[config.mk]
export PLATFORM = asap7
export DESIGN_NAME = wgt_buf_pp
export DESIGN_NICKNAME = d
export VERILOG_FILES = /design/src/rtl/cnn_wgt_pkg.sv /design/src/rtl/wgt_bank.sv /design/src/rtl/wgt_buf_pp.sv
export SDC_FILE = /design/constraint.sdc
export NUM_CORES = 1
export LEC_CHECK = 0
export BUFFER_PORTS_ARGS = -buffer_cell BUFx2_ASAP7_75t_R
export CORE_MARGIN = 3
export CORE_UTILIZATION = 50
export CORNER = WC
export DETAILED_ROUTE_END_ITERATION = 16
export PLACE_DENSITY_LB_ADDON = 0.15
export SKIP_LAST_GASP = 1
export SLEW_MARGIN = 10
export SYNTH_ARGS = -nofsm -noshare
export SYNTH_HDL_FRONTEND = slang
export SYNTH_SLANG_ARGS = --single-unit
export TNS_END_PERCENT = 30
[constraint.sdc]
# times in ps, capacitances in fF
create_clock -name clk -period 359 [get_ports clk]
set_clock_uncertainty 5 [all_clocks]
set_input_delay 17.95 -clock clk [delete_from_list [all_inputs] [get_ports clk]]
set_output_delay 17.95 -clock clk [all_outputs]
set_load 5 [all_outputs]
[src/rtl/cnn_wgt_pkg.sv]
// Shared types and helpers for the CNN ping-pong weight buffer.
// The optional zero-row flag output of wgt_buf_pp is enabled by defining WGT_ZERO_ROW_EN.
package cnn_wgt_pkg;

    localparam int unsigned DEF_DW   = 8;
    localparam int unsigned DEF_K    = 5;
    localparam int unsigned DEF_ROWS = 5;

    typedef enum logic [1:0] {
        S_EMPTY = 2'd0,
        S_LOAD  = 2'd1,
        S_FULL  = 2'd2
    } shd_state_e;

    // Bit offset of weight [r][k] in a flat kernel bus.
    function automatic int unsigned wgt_off(input int unsigned r, input int unsigned k,
                                            input int unsigned kk, input int unsigned dw);
        return (r * kk + k) * dw;
    endfunction

endpackage

[src/rtl/wgt_bank.sv]
// N x DW weight register array: indexed single-word write, full parallel load, flat read bus.
module wgt_bank #(
    parameter int unsigned DW = 8,
    parameter int unsigned N  = 25,
    parameter int unsigned CW = 5
) (
    input  logic            clk,
    input  logic            rst_n,
    input  logic            wr_en_i,
    input  logic [CW-1:0]   wr_idx_i,
    input  logic [DW-1:0]   wr_data_i,
    input  logic            ld_en_i,
    input  logic [N*DW-1:0] ld_data_i,
    output logic [N*DW-1:0] rd_data_o
);

    logic [N*DW-1:0] bank_q;

    // Parallel load takes precedence over the single-word write port.
    always_ff @(posedge clk or negedge rst_n) begin
        if (!rst_n) begin
            bank_q <= '0;
        end else if (ld_en_i) begin
            bank_q <= ld_data_i;
        end else if (wr_en_i) begin
            for (int unsigned i = 0; i < N; i++) begin
                if (wr_idx_i == CW'(i)) begin
                    bank_q[i*DW +: DW] <= wr_data_i;
                end
            end
        end
    end

    assign rd_data_o = bank_q;

endmodule

[src/rtl/wgt_buf_pp.sv]
// Ping-pong weight buffer: shadow bank loads serially while the active bank feeds the PE array.
// Define WGT_ZERO_ROW_EN to add the registered per-row all-zero flags (row_zero).
module wgt_buf_pp
    import cnn_wgt_pkg::*;
#(
    parameter int unsigned DW   = DEF_DW,
    parameter int unsigned K    = DEF_K,
    parameter int unsigned ROWS = DEF_ROWS
) (
    input  logic                 clk,
    input  logic                 rst_n,
    input  logic [DW-1:0]        wgt_in,
    input  logic                 wgt_valid,
    output logic                 wgt_ready,
    input  logic                 flush,
    input  logic                 swap_req,
    output logic                 swap_ack,
    output logic                 shadow_full,
    output logic                 act_valid,
    output logic [ROWS*K*DW-1:0] act_wgt
`ifdef WGT_ZERO_ROW_EN
    ,
    output logic [ROWS-1:0]      row_zero
`endif
);

    localparam int unsigned N  = ROWS * K;
    localparam int unsigned CW = (N > 1) ? $clog2(N) : 1;

    shd_state_e    state_q, state_d;
    logic [CW-1:0] cnt_q, cnt_d;
    logic          wgt_ready_q, wgt_ready_d;
    logic          shadow_full_q, shadow_full_d;
    logic          swap_ack_q, swap_ack_d;
    logic          act_valid_q, act_valid_d;
    logic          accept, swap_fire;
    logic [N*DW-1:0] shd_data;

    assign accept    = wgt_valid && wgt_ready_q;
    assign swap_fire = swap_req && (state_q == S_FULL);

    // State, counter and registered handshake outputs.
    always_ff @(posedge clk or negedge rst_n) begin
        if (!rst_n) begin
            state_q       <= S_EMPTY;
            cnt_q         <= '0;
            wgt_ready_q   <= 1'b1;
            shadow_full_q <= 1'b0;
            swap_ack_q    <= 1'b0;
            act_valid_q   <= 1'b0;
        end else begin
            state_q       <= state_d;
            cnt_q         <= cnt_d;
            wgt_ready_q   <= wgt_ready_d;
            shadow_full_q <= shadow_full_d;
            swap_ack_q    <= swap_ack_d;
            act_valid_q   <= act_valid_d;
        end
    end

    // Next state: swap beats flush, flush beats accept.
    always_comb begin
        state_d = state_q;
        cnt_d   = cnt_q;
        if (swap_fire || flush) begin
            state_d = S_EMPTY;
            cnt_d   = '0;
        end else if (accept) begin
            if (cnt_q == CW'(N - 1)) begin
                state_d = S_FULL;
                cnt_d   = '0;
            end else begin
                state_d = S_LOAD;
                cnt_d   = cnt_q + CW'(1);
            end
        end
    end

    always_comb begin
        wgt_ready_d   = (state_d != S_FULL);
        shadow_full_d = (state_d == S_FULL);
        swap_ack_d    = swap_fire;
        act_valid_d   = act_valid_q || swap_fire;
    end

    wgt_bank #(.DW(DW), .N(N), .CW(CW)) u_shadow (
        .clk       (clk),
        .rst_n     (rst_n),
        .wr_en_i   (accept && !flush),
        .wr_idx_i  (cnt_q),
        .wr_data_i (wgt_in),
        .ld_en_i   (1'b0),
        .ld_data_i ('0),
        .rd_data_o (shd_data)
    );

    wgt_bank #(.DW(DW), .N(N), .CW(CW)) u_active (
        .clk       (clk),
        .rst_n     (rst_n),
        .wr_en_i   (1'b0),
        .wr_idx_i  ('0),
        .wr_data_i ('0),
        .ld_en_i   (swap_fire),
        .ld_data_i (shd_data),
        .rd_data_o (act_wgt)
    );

    assign wgt_ready   = wgt_ready_q;
    assign shadow_full = shadow_full_q;
    assign swap_ack    = swap_ack_q;
    assign act_valid   = act_valid_q;

`ifdef WGT_ZERO_ROW_EN
    logic [ROWS-1:0] row_zero_q, row_zero_d;

    // Flags computed from the incoming shadow kernel so they land with act_wgt.
    always_comb begin
        row_zero_d = '1;
        for (int unsigned r = 0; r < ROWS; r++) begin
            for (int unsigned k = 0; k < K; k++) begin
                if (shd_data[wgt_off(r, k, K, DW) +: DW] != '0) begin
                    row_zero_d[r] = 1'b0;
                end
            end
        end
    end

    always_ff @(posedge clk or negedge rst_n) begin
        if (!rst_n) begin
            row_zero_q <= '1;
        end else if (swap_fire) begin
            row_zero_q <= row_zero_d;
        end
    end

    assign row_zero = row_zero_q;
`endif

endmodule

==> reports/summary.txt <==
status -> finished with violations
failing checks -> setup timing
Req. time, crit path -> 476 ps
Root Buffer -> BUFx8
CP Class -> reg -> reg
Post-Syn Instances -> 1793
Reg power frac -> 42.6%
Placed Area -> 310.9 sq um
R2R depth -> 5
Setup crit start -> cnt_q[3]
Switching Fraction -> 32.71%
Mean Syn Cell Area -> 0.1489 sq um
P_leak -> 3608 nW
Max Buffers Root-to-Sink -> 3
Fin. Hold Viols -> 0
routed length per placed instance -> 2.346 um
power per cell area -> 6095 nW/um^2
period utilization -> 113.4%
WL M2 -> 2.301 mm
post-DP HPWL -> 4.402 mm
Core Box Area -> 523.0 sq um
Synth Register Bits -> 411
H-Tree Depth -> 1
Final Instance Area -> 328.1 sq um
Main synth FF type -> DFFASRHQNx1
Worst Path Max Fanout -> 8
Ys Warns -> 1
share of cells above drive strength 1 -> 32.13%
Detail Route M3 WL -> 3.143 mm
final worst slack -> -48.28 ps
Setup crit end kind -> flop
worst-margin pin slew -> 225.7 ps
GP Congestion -> 0.5561
post-synthesis cell type count -> 34
# rows -> 84
die area -> 847.0 sq um
I/O Pins -> 217
RSZ-0062 raised after global routing -> yes
Final setup viols -> 405
Initial Util -> 51.04%
DR pass1 iterations -> 4
sw power -> 0.6541 mW
Vias/cell -> 6.752
WP data arrival -> 524 ps
clk sinks -> 411
Hold Path Class -> in -> reg
Clock Power Share -> 37.7%
Die Y -> 29.10 um
Comb power frac -> 19.7%
Remaining DRCs -> 0
Worst IR Drop VDD -> 0.003175 V
max_slew headroom -> 29.46%
Seq/Total Area, Yosys -> 58.37%
total chip power -> 2.000 mW
final-report max-slew violation count -> 0
dpl ws -> -49.33 ps
GRT Resource Usage Total -> 8.644%
Internal -> 1.342 mW
total wire length -> 6.366 mm
Reg2Reg Launch Point -> cnt_q[3]
CP Launch Type -> flop
Final Net Count -> 2544
Die X -> 29.10 um
Worst Hold Path Cells -> 5
via count -> 18330
clk slew on worst S/H paths -> 25 ps
CTS tree -> built
Antenna Nets Post-Route -> 0
Hold Slack -> 3.913 ps
largest net degree at the start of global routing -> 48
global-route wire length before repair -> 9.504 mm
Synth Cell Area -> 266.9 sq um
# port buffers -> 216
Synth-to-Final Area Change -> 22.91%
Antenna Cells -> 0
routed wl M4 -> 728 um
Min-Delay Startpoint -> wgt_in[1]
vias in the first global route -> 16480
Final min period -> 407.3 ps
asr flop ratio synth -> 100.0%
GRT Residual Overflow -> 0
CTS buffer count -> 23
Worst-Skew Late Latency -> 134 ps
Max-cap violations -> 0
initial DRC count -> 525
fmax -> 2455 MHz
layer usage:
layer	track usage [%]	part of all wire (%)	up-vias
M7	0	0	-
M6	0	0	0
M5	1.674	3.0	0
M4	2.749	11	182
M3	17.73	49	1167
M2	19.90	36	10300
M1	-	-	6678
cell families after synthesis:
family	synth area share, %
compound gates	16.03
xor+xnor	0.1202
buf+inv	9.942
flops	58.37
other cells	0.01639
simple gates	15.52
worst max-delay path: stages, from the launching register on:
cell and delay [ps]:
DFFASRHQNx1 114, INVx1 43, OR5x2 115, BUFx6f 45, OR3x1 45, OA21x2 29
cell usage after synthesis, types with 17 or more instances:
cell type	n	area, sq um
DFFASRHQNx1	411	155.8
OR3x1	20	1.750
AO21x1	94	8.223
AOI21x1	17	1.983
AND4x1	66	6.736
BUFx2	66	4.811
AND3x1	101	8.835
NAND2x1	227	19.86
INVx1	386	16.88
OA21x2	225	22.96
BUFx3	34	2.974
AO21x2	87	8.879
layout make-up:
cell class                      instances  area [sq um]
Clock buffer                           30         8.179
Clock inverter                         10         1.094
Fill cell                            2741         194.9
Inverter                              390         17.32
Multi-Input combinational cell        880         85.69
Sequential cell                       411         155.8
Tap cell                              168         4.899
Tie cell                              411         17.98
Timing Repair Buffer                  414         37.09
repair_timing:
| action | 4_1_cts | 5_1_grt |
|---|---|---|
| pin swaps | 12 | 10 |
| hold buffers | 28 | 0 |
| setup buffers | 9 | 3 |
| endpoints found under the hold margin | 476 | 0 |
| endpoints found under the setup margin | 406 | 409 |
| gates cloned | 5 | 7 |
path summary, 6_finish.rpt:
| check | to | slack (ps) |
|---|---|---|
| min in group asynchronous | u_active.rd_data_o[177] | 7 |
| max in group asynchronous | u_active.rd_data_o[57] | 224 |
| setup / recovery | u_shadow.rd_data_o[167] | -48 |
| hold reg to reg | u_active.rd_data_o[85] | 88 |
| setup reg to reg | u_shadow.rd_data_o[167] | -48 |
| hold / removal | u_shadow.rd_data_o[9] | 4 |
metrics by stage:
step	instances	util, %	TNS, ps
3_5_place_dp	2622	59.46	-9097
3_3_place_gp	2622	59.46	-8019
2_1_floorplan	2203	-	-4360
6_report	2714	62.73	-10248
5_1_grt	2714	62.73	-14951
4_1_cts	2704	62.26	-9544
sequential cells by signal (all words and copies together), names as in the netlist:
signal and cells:
u_active.rd_data_o 200, u_shadow.rd_data_o 200, cnt_q 5, state_q 2, act_valid 1, shadow_full 1, swap_ack 1, wgt_ready 1
power groups by stage:
stage               clock network (mW)  registers [mW]  logic [mW]
global route                     0.790           0.856       0.416
detailed placement                   0           0.869       0.383
finish                           0.753           0.852       0.394
CTS                              0.759           0.853       0.396
global placement                     0           0.868       0.380
floorplan                            0           0.862       0.267
cell usage in the layout, fill, tap and decap left out, drive strengths merged, types with 3 or more instances in the layout:
| master | netlist | routed |
|---|---|---|
| BUF | 111 | 444 |
| NAND2 | 227 | 227 |
| AND2 | 13 | 13 |
| OR2 | 3 | 3 |
| OR4 | 8 | 8 |
| TIEHI | 1 | 411 |
| AND4 | 66 | 66 |
| OA21 | 225 | 225 |
| OR3 | 20 | 20 |
| DFFASRHQN | 411 | 411 |
| AND3 | 101 | 101 |
| AOI21 | 17 | 17 |
| INV | 390 | 399 |
| NOR2 | 5 | 5 |
| AO21 | 181 | 181 |
| AND5 | 4 | 4 |
No activity file was read; power rests on OpenSTA's default activity.
